`config.mk`:
```
export PLATFORM = asap7
export DESIGN_NAME = multi_digit_counter
export DESIGN_NICKNAME = d
export VERILOG_FILES = /design/src/rtl/counter_pkg.sv /design/src/rtl/multi_digit_counter_seg_scan.sv /design/src/rtl/multi_digit_counter.sv
export SDC_FILE = /design/constraint.sdc
export NUM_CORES = 1
export LEC_CHECK = 0
export BUFFER_PORTS_ARGS = -buffer_cell BUFx4_ASAP7_75t_R
export CELL_PAD_IN_SITES_DETAIL_PLACEMENT = 0
export CELL_PAD_IN_SITES_GLOBAL_PLACEMENT = 1
export CORE_AREA = 0.5 0.5 13 13.2
export CORNER = TC
export DETAILED_ROUTE_END_ITERATION = 6
export DIE_AREA = 0 0 13.5 13.7
export PLACE_DENSITY = 0.78
export SLEW_MARGIN = 20
export SYNTH_ARGS = -nofsm -noshare
export SYNTH_HDL_FRONTEND = slang
export SYNTH_SLANG_ARGS = --single-unit
```
`constraint.sdc`:
```
# times in ps, capacitances in fF
create_clock -name sys_clk_in -period 430 [get_ports sys_clk_in]
set_input_delay 86 -clock sys_clk_in [delete_from_list [all_inputs] [get_ports sys_clk_in]]
set_output_delay 86 -clock sys_clk_in [all_outputs]
set_load 3 [all_outputs]
```
`src/rtl/counter_pkg.sv`:
```
// Shared constants for the multi-digit counter: modulus selection and the
// active-low 7-segment patterns (bit 7 is the dot).
package counter_pkg;

  typedef enum logic [1:0] {
    MODE_8    = 2'b00,
    MODE_10   = 2'b01,
    MODE_16   = 2'b10,
    MODE_HOLD = 2'b11
  } mode_e;

  localparam logic [7:0] SEG_0     = 8'hC0;
  localparam logic [7:0] SEG_1     = 8'hF9;
  localparam logic [7:0] SEG_2     = 8'hA4;
  localparam logic [7:0] SEG_3     = 8'hB0;
  localparam logic [7:0] SEG_4     = 8'h99;
  localparam logic [7:0] SEG_5     = 8'h92;
  localparam logic [7:0] SEG_6     = 8'h82;
  localparam logic [7:0] SEG_7     = 8'hF8;
  localparam logic [7:0] SEG_8     = 8'h80;
  localparam logic [7:0] SEG_9     = 8'h90;
  // Hex letters keep the dot lit so they are not confused with digits.
  localparam logic [7:0] SEG_A     = 8'h08;
  localparam logic [7:0] SEG_B     = 8'h00;
  localparam logic [7:0] SEG_C     = 8'h46;
  localparam logic [7:0] SEG_D     = 8'h40;
  localparam logic [7:0] SEG_E     = 8'h06;
  localparam logic [7:0] SEG_F     = 8'h0E;
  localparam logic [7:0] SEG_BLANK = 8'hFF;

  // Largest legal digit value; the reserved mode keeps whatever was in force.
  function automatic logic [3:0] mod_max(input mode_e mode, input logic [3:0] cur_max);
    case (mode)
      MODE_8:  return 4'd7;
      MODE_10: return 4'd9;
      MODE_16: return 4'd15;
      default: return cur_max;
    endcase
  endfunction

endpackage

```
`src/rtl/multi_digit_counter_seg_scan.sv`:
```
// Display scanner: walks the digit select across the display and registers
// the decoded segment pattern of the selected digit.
module seg_scan
  import counter_pkg::*;
#(
  parameter int DIGITS   = 4,
  parameter int SCAN_DIV = 8
) (
  input  logic                  clk,
  input  logic                  rst_n,
  input  logic                  en_i,
  input  logic [4*DIGITS-1:0]   count_i,
  output logic [7:0]            seg_data_o,
  output logic [DIGITS-1:0]     seg_cs_o
);

  localparam int IDX_W  = (DIGITS > 1) ? $clog2(DIGITS) : 1;
  localparam int SCAN_W = (SCAN_DIV > 1) ? $clog2(SCAN_DIV) : 1;
  localparam logic [IDX_W-1:0]  IDX_LAST  = IDX_W'(DIGITS - 1);
  localparam logic [SCAN_W-1:0] SCAN_LAST = SCAN_W'(SCAN_DIV - 1);

  logic [SCAN_W-1:0] scan_q, scan_d;
  logic [IDX_W-1:0]  idx_q, idx_d;
  logic [3:0]        digit;
  logic [7:0]        pattern;
  logic [DIGITS-1:0] cs_sel;
  logic [7:0]        seg_data_q, seg_data_d;
  logic [DIGITS-1:0] seg_cs_q, seg_cs_d;

  // NOTE: every combinational output gets a default first so no path leaves it
  // unassigned; otherwise synthesis infers a latch.
  always_comb begin
    scan_d = scan_q;
    idx_d  = idx_q;
    if (en_i) begin
      if (scan_q == SCAN_LAST) begin
        scan_d = '0;
        idx_d  = (idx_q == IDX_LAST) ? '0 : idx_q + 1'b1;
      end else begin
        scan_d = scan_q + 1'b1;
      end
    end
  end

  always_comb begin
    digit  = 4'd0;
    cs_sel = '0;
    for (int i = 0; i < DIGITS; i++) begin
      cs_sel[i] = (idx_q == IDX_W'(i));
      if (idx_q == IDX_W'(i)) digit = count_i[4*i +: 4];
    end
  end

  always_comb begin
    pattern = SEG_BLANK;
    case (digit)
      4'h0: pattern = SEG_0;
      4'h1: pattern = SEG_1;
      4'h2: pattern = SEG_2;
      4'h3: pattern = SEG_3;
      4'h4: pattern = SEG_4;
      4'h5: pattern = SEG_5;
      4'h6: pattern = SEG_6;
      4'h7: pattern = SEG_7;
      4'h8: pattern = SEG_8;
      4'h9: pattern = SEG_9;
      4'hA: pattern = SEG_A;
      4'hB: pattern = SEG_B;
      4'hC: pattern = SEG_C;
      4'hD: pattern = SEG_D;
      4'hE: pattern = SEG_E;
      4'hF: pattern = SEG_F;
      default: pattern = SEG_BLANK;
    endcase
    seg_data_d = en_i ? pattern : SEG_BLANK;
    seg_cs_d   = en_i ? cs_sel  : '0;
  end

  always_ff @(posedge clk or negedge rst_n) begin
    if (!rst_n) begin
      scan_q     <= '0;
      idx_q      <= '0;
      seg_data_q <= SEG_BLANK;
      seg_cs_q   <= '0;
    end else begin
      scan_q     <= scan_d;
      idx_q      <= idx_d;
      seg_data_q <= seg_data_d;
      seg_cs_q   <= seg_cs_d;
    end
  end

  assign seg_data_o = seg_data_q;
  assign seg_cs_o   = seg_cs_q;

endmodule

```
`src/rtl/multi_digit_counter.sv`:
```
// N-digit cascaded up/down counter with selectable digit modulus, load
// clamping, wrap pulse and a scanned active-low 7-segment display.
module multi_digit_counter
  import counter_pkg::*;
#(
  parameter int DIGITS   = 4,
  parameter int TICK_DIV = 100,
  parameter int SCAN_DIV = 8
) (
  input  logic                sys_clk_in,
  input  logic                sys_rst_n,
  input  logic                en,
  input  logic                load,
  input  logic [4*DIGITS-1:0] load_val,
  input  logic                dir,
  input  logic [1:0]          mode,
  output logic [4*DIGITS-1:0] count,
  output logic                tc,
  output logic [7:0]          seg_data,
  output logic [DIGITS-1:0]   seg_cs
);

  localparam int TICK_W = (TICK_DIV > 1) ? $clog2(TICK_DIV) : 1;
  localparam logic [TICK_W-1:0] TICK_LAST = TICK_W'(TICK_DIV - 1);

  logic [1:0]          mode_q;
  logic [3:0]          max_q, max_cur;
  logic                mode_chg;
  logic [TICK_W-1:0]   tick_q, tick_d;
  logic                tick;
  logic [4*DIGITS-1:0] count_q, count_d;
  logic                tc_q, tc_d;
  logic                carry;
  logic [3:0]          dig, lim, ld;

  always_comb begin
    max_cur  = mod_max(mode_e'(mode), max_q);
    mode_chg = (mode != mode_q);
    tick     = en && (tick_q == TICK_LAST);
    if (mode_chg || load) tick_d = '0;
    else if (en)          tick_d = tick ? '0 : tick_q + 1'b1;
    else                  tick_d = tick_q;
  end

  // carry means "every lower digit sits at its limit", so the current digit steps.
  always_comb begin
    count_d = count_q;
    tc_d    = 1'b0;
    carry   = 1'b1;
    dig     = 4'd0;
    lim     = 4'd0;
    ld      = 4'd0;
    if (mode_chg) begin
      count_d = '0;
    end else if (load) begin
      for (int i = 0; i < DIGITS; i++) begin
        ld = load_val[4*i +: 4];
        count_d[4*i +: 4] = (ld > max_cur) ? max_cur : ld;
      end
    end else if (tick && (mode_e'(mode) != MODE_HOLD)) begin
      lim = dir ? max_cur : 4'd0;
      for (int i = 0; i < DIGITS; i++) begin
        dig = count_q[4*i +: 4];
        if (carry) begin
          if (dir) count_d[4*i +: 4] = (dig == max_cur) ? 4'd0 : dig + 4'd1;
          else     count_d[4*i +: 4] = (dig == 4'd0) ? max_cur : dig - 4'd1;
        end
        carry = carry && (dig == lim);
      end
      tc_d = carry;
    end
  end

  // NOTE: state registers use non-blocking assignments so every flop samples
  // pre-edge values, independent of the order of statements or processes.
  always_ff @(posedge sys_clk_in or negedge sys_rst_n) begin
    if (!sys_rst_n) begin
      mode_q  <= MODE_8;
      max_q   <= 4'd7;
      tick_q  <= '0;
      count_q <= '0;
      tc_q    <= 1'b0;
    end else begin
      mode_q  <= mode;
      max_q   <= max_cur;
      tick_q  <= tick_d;
      count_q <= count_d;
      tc_q    <= tc_d;
    end
  end

  assign count = count_q;
  assign tc    = tc_q;

  seg_scan #(
    .DIGITS   (DIGITS),
    .SCAN_DIV (SCAN_DIV)
  ) u_seg_scan (
    .clk        (sys_clk_in),
    .rst_n      (sys_rst_n),
    .en_i       (en),
    .count_i    (count_q),
    .seg_data_o (seg_data),
    .seg_cs_o   (seg_cs)
  );

endmodule

```
==> metrics.yaml, run 1 <==
global_routing:
  overflow: 0
  track_usage_pct: 9.945
  grt_pass1_vias: 4570
  grt_pass1_wl_um: 2334
  grt_max_degree: 48
cells_and_area:
  area_growth_pct: 16.42
  final_util_pct: 46.30
  layout.nets: 620
  layout-drive-gt1-share_pct: 36.62
  antenna_cells: 0
  fin_cells: 690
synthesis:
  synthCells: 504
  synth_area_um2: 61.35
  avgSynthCellArea_um2: 0.1217
  async_flop_share_pct: 100.0
  synthFlopType: "DFFASRHQNx1"
  synth_warnings: 1
  ys_seq_area_share_pct: 29.04
  synth_seq_cells: 47
  synth_cell_types: 45
worst_setup_path:
  critPathRequiredTime_ps: 475
  crit_path_start_kind: "flop"
  worstPathMaxFanout: 6
  crit_path_end_kind: "flop"
  crit_type: "reg2reg"
  cp.arrival_ps: 422
place:
  port_buffers: 51
  dp_slack_ps: 7.865
  post-dp-hpwl_um: 1157
  place.gp.congestion: 0.5692
  place_inst: 682
sta:
  grt_setup_unrepaired: "no"
  timing.final.crit_share_pct: 87.69
  tns_ps: 0
  slew_headroom_pct: 54.66
  maxSlewViolCount: 0
  max_slew.worst_pin.slew_ps: 145.1
  period_needed_ps: 377.0
  finalClockSkew_ps: 5.676
  clock.fmax_mhz: 2652
  fin_ws_ps: 52.95
  hold_viol_final: 0
  setup_violations: 0
clocking:
  clockRootBuffer: "BUFx4"
  cts.path.max_buffers: 2
  cts_buffers: 5
  h-tree-depth: 2
  path_clk_slew_ps: 30
  cts_setup_buffers: 0
  ctsHoldBuffers: 0
  cts_tree: "done"
  cts_resized: 0
  cts.sinks: 47
  clk_latency_ps: 62
route:
  final_antenna_net_count: 0
  wire_per_inst_um: 2.203
  drtPass1Iterations: 4
  drc: 0
  wl_m3_um: 770
  vias: 5091
  vias_per_cell: 7.378
  drt-m2-wl_um: 560
  drt_iter0_markers: 133
  wl_um: 1520
  m4_length_um: 156
floorplan:
  fp.dieArea_um2: 185.0
  start_util_pct: 39.77
  row_count: 46
  die_w_um: 13.50
  io_pins: 52
  core_um2: 154.3
  die_h_um: 13.70
hold_path:
  hold_class: "in2async"
pwr:
  seqPwrFrac_pct: 31.0
  p_per_area_mw_per_mm2: 7239
  power.leakage_nw: 55.96
  p_switching_uw: 211.4
  power.share.switching_pct: 40.89
  comb_power_share_pct: 54.5
  internal_power_uw: 305.6
  p_clk_share_pct: 14.5
  irDropWorstVdd_uv: 2281
outcome:
  status: "completed"
flow_run:
  max-cap-violations: 0
## synth_stat cells, types with 2 or more instances
cell type / instances / area [um^2]
OR2x2: 11 / 0.9623
INVx1: 54 / 2.362
INVx3: 2 / 0.1458
NOR2x1: 13 / 1.137
AO32x1: 16 / 1.866
AO21x1: 58 / 5.074
XOR2x2: 5 / 0.8019
AND3x1: 36 / 3.149
AOI21x1: 3 / 0.3499
OA21x2: 21 / 2.143
OR3x1: 25 / 2.187
MAJx2: 5 / 0.6561
OA211x2: 31 / 3.616
NAND2x1: 42 / 3.674
BUFx3: 3 / 0.2624
BUFx2: 29 / 2.114
XNOR2x1: 2 / 0.3499
DFFASRHQNx1: 47 / 17.82
AND4x1: 7 / 0.7144
AO221x1: 9 / 1.312
AO22x1: 3 / 0.3937
XNOR2x2: 23 / 3.689
AO21x2: 4 / 0.4082
OR4x1: 3 / 0.3062
OAI21x1: 8 / 0.9331
BUFx6f: 2 / 0.2916
AND2x2: 22 / 1.925
INVx2: 3 / 0.1750
## metal layers
metal | vias to the layer above | share of wire, % | GRT usage (%)
M6 | 0 | 0 | 0
M5 | 0 | 2.1 | 2.139
M2 | 2807 | 37 | 23.21
M1 | 1900 | - | -
M7 | - | 0 | 0
M4 | 32 | 10 | 2.027
M3 | 352 | 51 | 20.73
## cell families (layout without fill, tap and decap cells)
group                      Yosys count  after routing  share of synthesized area [%]
adders and majority gates            5              5                          1.069
and+or+nand+nor                    167            167                          24.71
AOI/OAI and AO/OA                  160            160                          28.30
buffers and inverters               94            142                          8.912
other                                1             47                        0.07129
DFF                                 47             47                          29.04
xor gates and xnor gates            30             30                          7.890
## flip-flops by register name (all words and copies together) (netlist names)
| name | count |
|---|---|
| mode_q | 2 |
| max_q | 4 |
| u_seg_scan.seg_cs_o | 4 |
| tc | 1 |
| u_seg_scan.idx_q | 2 |
| u_seg_scan.scan_q | 3 |
| u_seg_scan.seg_data_o | 8 |
| count | 16 |
| tick_q | 7 |
## power by group through the flow
stage                     clock network [mW]  registers (mW)  logic (mW)
after floorplan                            0           0.147       0.241
after global placement                     0           0.163       0.278
after detailed placement                   0           0.164       0.281
after CTS                             0.0758           0.161       0.282
after global routing                  0.0786           0.163       0.294
final                                 0.0748           0.160       0.282
## final timing paths
path	end	slack, ps	start	cells past startpoint
hold reg to reg	u_seg_scan.scan_q[1]	71	u_seg_scan.scan_q[1]	2
max in group asynchronous	u_seg_scan.seg_data_o[7]	321	sys_rst_n	1
setup / recovery	tc	53	max_q[3]	10
hold / removal	tick_q[3]	43	sys_rst_n	1
setup reg to reg	tc	53	max_q[3]	10
min in group sys_clk_in	u_seg_scan.seg_data_o[7]	45	en	2
## cell usage in the layout, fill, tap and decap left out, types with 2 or more instances in the layout
cell type	count
OA21x2	21
INVx2	3
AOI21x1	3
INVx1	54
AO221x1	9
AO32x1	16
OR2x2	11
OAI21x1	8
NOR2x1	13
MAJx2	5
OR4x1	3
AO21x2	4
INVx3	3
XNOR2x1	2
XNOR2x2	23
DFFASRHQNx1	47
XOR2x2	5
BUFx3	23
AND2x2	22
BUFx4	56
OR3x1	25
AO22x1	3
TIEHIx1	47
OA211x2	31
NAND2x1	42
AND3x1	36
AO21x1	58
AND4x1	7
## through the flow
stage / cell area (um^2) / power [mW] / hold WS [ps]
2_1_floorplan: 63.36 / 0.3875 / 59.33
3_3_place_gp: 70.63 / 0.4415 / 71.63
3_5_place_dp: 70.63 / 0.4450 / 73.13
4_1_cts: 71.43 / 0.5180 / 44.75
5_1_grt: 71.43 / 0.5353 / 43.98
6_report: 71.43 / 0.5170 / 42.94
## area by class of cell
class,instances,area [um^2]
inverter,59,2.683
fill,823,82.83
tap,92,2.683
tie,47,2.056
clock buffer,5,0.5103
sequential,47,17.82
multi-input combinational,362,38.02
clock inverter,3,0.2916
timing repair buffer,75,7.363
## worst max-delay path, cell delays in order (launching register included)
cell and delay (ps):
DFFASRHQNx1 73, AND3x1 39, OR2x6 32, INVx2 12
BUFx3 24, XNOR2x2 31, AO21x1 21, OAI21x1 11
OR5x2 67, INVx1 15, AND4x2 33
Note: power is estimated with default switching activity, not from simulation.
==> run 2: changes to the inputs <==
ABC_CLOCK_PERIOD_IN_PS = 430   (was not set)
RECOVER_POWER = 50   (was not set)
==> metrics.yaml, run 2 (same netlist as run 1, synthesis figures left out) <==
cells_and_area:
  antenna_cells: 0
  layout-drive-gt1-share_pct: 36.29
  final_common_cell: "AO21x1"
  layout.nets: 620
  seqCellArea_um2: 17.82
  final_cell_mix: "58 x AO21x1, 56 x INVx1, 54 x BUFx4"
  n_fill_cell: 826
  area_growth_pct: 16.14
  multi_input_area_um2: 38.02
  largest_reg_flops: 16
route:
  drtPass1Iterations: 4
  final_antenna_net_count: 0
  drt_iter0_markers: 141
  drc: 0
  wl_um: 1516
  vias_per_cell: 7.358
  vias: 5077
  wire_per_inst_um: 2.197
global_routing:
  use_m4_pct: 2.027
  track_usage_pct: 9.945
  overflow: 0
  use_m3_pct: 20.73
  grt.busiest_layer: "M2"
  grt_pass1_vias: 4570
  grt_max_degree: 48
  grt_use_m2_pct: 23.21
  grt_pass1_wl_um: 2334
clocking:
  ctsHoldBuffers: 0
  cts_setup_buffers: 0
  clk_latency_ps: 61
  cts.path.max_buffers: 2
  h-tree-depth: 2
  cts_buffers: 5
  clockRootBuffer: "BUFx4"
  cts_resized: 0
  cts_tree: "done"
  cts.sinks: 47
  path_clk_slew_ps: 32
floorplan:
  io_pins: 52
  fp.dieArea_um2: 185.0
  core_um2: 154.3
  die_h_um: 13.70
  row_count: 46
  start_util_pct: 39.77
  die_w_um: 13.50
sta:
  fin_ws_ps: 47.41
  setup_violations: 0
  hold_viol_final: 0
  period_needed_ps: 382.6
  timing.final.crit_share_pct: 88.98
  grt_setup_unrepaired: "no"
  finalClockSkew_ps: 5.630
  clock.fmax_mhz: 2614
  tns_ps: 0
  maxSlewViolCount: 0
  max_slew.worst_pin.slew_ps: 231.4
  slew_headroom_pct: 27.68
worst_setup_path:
  cpMaxStageDelayCell: "DFFASRHQNx1"
  cp_cell_sequence: "AND3x1 > OR2x6 > INVx2 > BUFx2 > XNOR2x2 > AO21x1 > OAI21x1 > OR5x2 > INVx1 > AND4x2"
  critPathRequiredTime_ps: 474
  crit_family: "simple AND/OR/NAND/NOR gates"
  worstPathMaxFanout: 6
  critPathBufInv: 3
  crit_type: "reg2reg"
  crit_path_end_kind: "flop"
  crit_path_start_kind: "flop"
  crit_path_max_incr_delay_ps: 74
  cp.arrival_ps: 427
hold_path:
  hold_class: "in2reg"
place:
  port_buffers: 51
  dp_slack_ps: 7.865
  place.gp.congestion: 0.5692
  post-dp-hpwl_um: 1157
pwr:
  power.leakage_nw: 55.57
  irDropWorstVdd_uv: 2287
  p_per_area_mw_per_mm2: 7247
outcome:
  status: "completed"
flow_run:
  max-cap-violations: 0
## run 2: layer usage
layer,vias to the layer above,routed length (um)
M3,340,768
M2,2798,561
M1,1900,-
M5,0,35
M6,0,0
M4,39,151
M7,-,0
## run 2: path summary, 6_finish.rpt
check	slack [ps]	start	end	cells past startpoint
setup / recovery	47	max_q[3]	tc	10
hold / removal	47	en	u_seg_scan.seg_data_o[7]	2
setup reg to reg	47	max_q[3]	tc	10
hold reg to reg	71	u_seg_scan.scan_q[1]	u_seg_scan.scan_q[1]	2
max in group asynchronous	269	sys_rst_n	u_seg_scan.seg_data_o[7]	1
min in group asynchronous	67	sys_rst_n	tick_q[3]	1
## run 2: cell type report
type,count,area share (%)
tie cells,47,2.885
clock buffers,5,0.7162
well taps,92,3.765
flip-flops and latches,47,25.01
multi-input cells,362,53.37
inverters,59,3.704
clock inverters,3,0.4092
repair buffers,75,10.15
## run 2: metrics by stage
step | power (mW) | utilization (%) | instances | hold slack (ps) | cell area [um^2]
final | 0.5164 | 46.19 | 690 | 47.41 | 71.25
after global routing | 0.5347 | 46.19 | 690 | 46.60 | 71.25
after CTS | 0.5180 | 46.30 | 690 | 44.75 | 71.43
after detailed placement | 0.4450 | 45.78 | 682 | 73.13 | 70.63
after global placement | 0.4415 | 45.78 | 682 | 71.63 | 70.63
after floorplan | 0.3875 | - | 550 | 59.33 | 63.36
## run 2: report_power, final
part           switching [mW]  internal (mW)
Combinational           0.133          0.148
Clock                  0.0492         0.0254
Sequential             0.0289          0.131
==> run 3: changes to the inputs <==
RECOVER_POWER = 100   (was 50)
==> metrics.yaml, run 3 (same netlist as run 1, synthesis figures left out) <==
outcome:
  status: "completed"
sta:
  period_needed_ps: 399.8
  maxSlewViolCount: 0
  hold_viol_final: 0
  max_slew.worst_pin.slew_ps: 232.3
  clock.fmax_mhz: 2501
  tns_ps: 0
  grt_setup_unrepaired: "no"
  slew_headroom_pct: 27.39
  finalClockSkew_ps: 5.487
  setup_violations: 0
  holdWs_ps: 48.20
  timing.final.crit_share_pct: 92.98
floorplan:
  fp.dieArea_um2: 185.0
  start_util_pct: 39.77
  core_um2: 154.3
  die_w_um: 13.50
  io_pins: 52
  die_h_um: 13.70
  row_count: 46
route:
  vias: 5072
  drc: 0
  final_antenna_net_count: 0
  drtPass1Iterations: 4
  drt_iter0_markers: 123
  wire_per_inst_um: 2.200
  wl_um: 1518
  vias_per_cell: 7.351
pwr:
  power.share.switching_pct: 40.92
  seqPwrFrac_pct: 31.2
  internal_power_uw: 303.9
  power.leakage_nw: 55.11
  p_clk_share_pct: 14.5
  irDropWorstVdd_uv: 2271
  p_switching_uw: 210.5
  comb_power_share_pct: 54.4
  p_per_area_mw_per_mm2: 7244
clocking:
  cts.path.max_buffers: 2
  clk_latency_ps: 61
  cts_resized: 0
  cts_setup_buffers: 0
  h-tree-depth: 2
  ctsHoldBuffers: 0
  cts_tree: "done"
  cts_buffers: 5
  path_clk_slew_ps: 31
  cts.sinks: 47
  clockRootBuffer: "BUFx4"
worst_setup_path:
  crit_path_start_kind: "flop"
  crit_type: "reg2reg"
  crit_path_end_kind: "flop"
  cp.arrival_ps: 443
  critPathRequiredTime_ps: 473
  worstPathMaxFanout: 6
cells_and_area:
  seqCellArea_um2: 17.82
  n_fill_cell: 829
  area_growth_pct: 15.76
  largest_reg_flops: 16
  layout.nets: 620
  layout-drive-gt1-share_pct: 35.95
  final_cell_mix: "58 x AO21x1, 57 x INVx1, 53 x BUFx4"
  antenna_cells: 0
  fin_cells: 690
  multi_input_area_um2: 37.88
  final_common_cell: "AO21x1"
global_routing:
  grt_pass1_wl_um: 2334
  overflow: 0
  grt_pass1_vias: 4570
  grt_max_degree: 48
  track_usage_pct: 9.945
place:
  place.gp.congestion: 0.5692
  port_buffers: 51
  post-dp-hpwl_um: 1157
  place_inst: 682
flow_run:
  max-cap-violations: 0
hold_path:
  hold_class: "in2reg"
[run 3: path summary, 6_finish.rpt]
kind,from,endpoint,slack (ps),cells past startpoint
worst min-delay path,en,u_seg_scan.seg_data_o[7],48,2
min in group asynchronous,sys_rst_n,tick_q[3],67,1
max in group asynchronous,sys_rst_n,u_seg_scan.seg_data_o[7],268,1
worst min register to register,u_seg_scan.scan_q[1],u_seg_scan.scan_q[1],71,2
worst max-delay path,max_q[3],count[12],30,10
worst max register to register,max_q[3],count[12],30,10
[run 3: layer usage]
layer | up-vias | routed length (um) | global-route usage (%)
M4 | 29 | 162 | 2.027
M5 | 0 | 33 | 2.139
M3 | 355 | 769 | 20.73
M6 | 0 | 0 | 0
M7 | - | 0 | 0
M2 | 2788 | 551 | 23.21
M1 | 1900 | - | -
[run 3: per-stage QoR]
step / utilization [%] / instance area, um^2 / worst slack (ps) / total power [mW]
2_1_floorplan: - / 63.36 / 54.49 / 0.3875
3_3_place_gp: 45.78 / 70.63 / 12.55 / 0.4415
3_5_place_dp: 45.78 / 70.63 / 7.865 / 0.4450
4_1_cts: 46.30 / 71.43 / 55.40 / 0.5180
5_1_grt: 46.04 / 71.02 / 22.68 / 0.5333
6_report: 46.04 / 71.02 / 30.18 / 0.5145
[run 3: power by group through the flow]
stage	combinational (mW)	sequential, mW	clock (mW)
final	0.280	0.160	0.0744
after global routing	0.292	0.163	0.0786
after CTS	0.282	0.161	0.0758
after detailed placement	0.281	0.164	0
after global placement	0.278	0.163	0
after floorplan	0.241	0.147	0
[run 3: layout make-up]
class,instances,share of cell area (%)
Multi-Input combinational cell,362,53.34
Sequential cell,47,25.09
Timing Repair Buffer,75,10.08
Tap cell,92,3.777
Inverter,59,3.695
Tie cell,47,2.895
Clock buffer,5,0.7185
Clock inverter,3,0.4106
[run 3: critical path: stages, from the launching register on]
cell and delay [ps]:
DFFASRHQNx1 74, AND3x1 37, OR2x2 34, INVx1 22, BUFx2 32, XNOR2x2 33, AO21x1 21, OAI21x1 11
OR5x2 64, NAND2x1 28, AO21x2 24
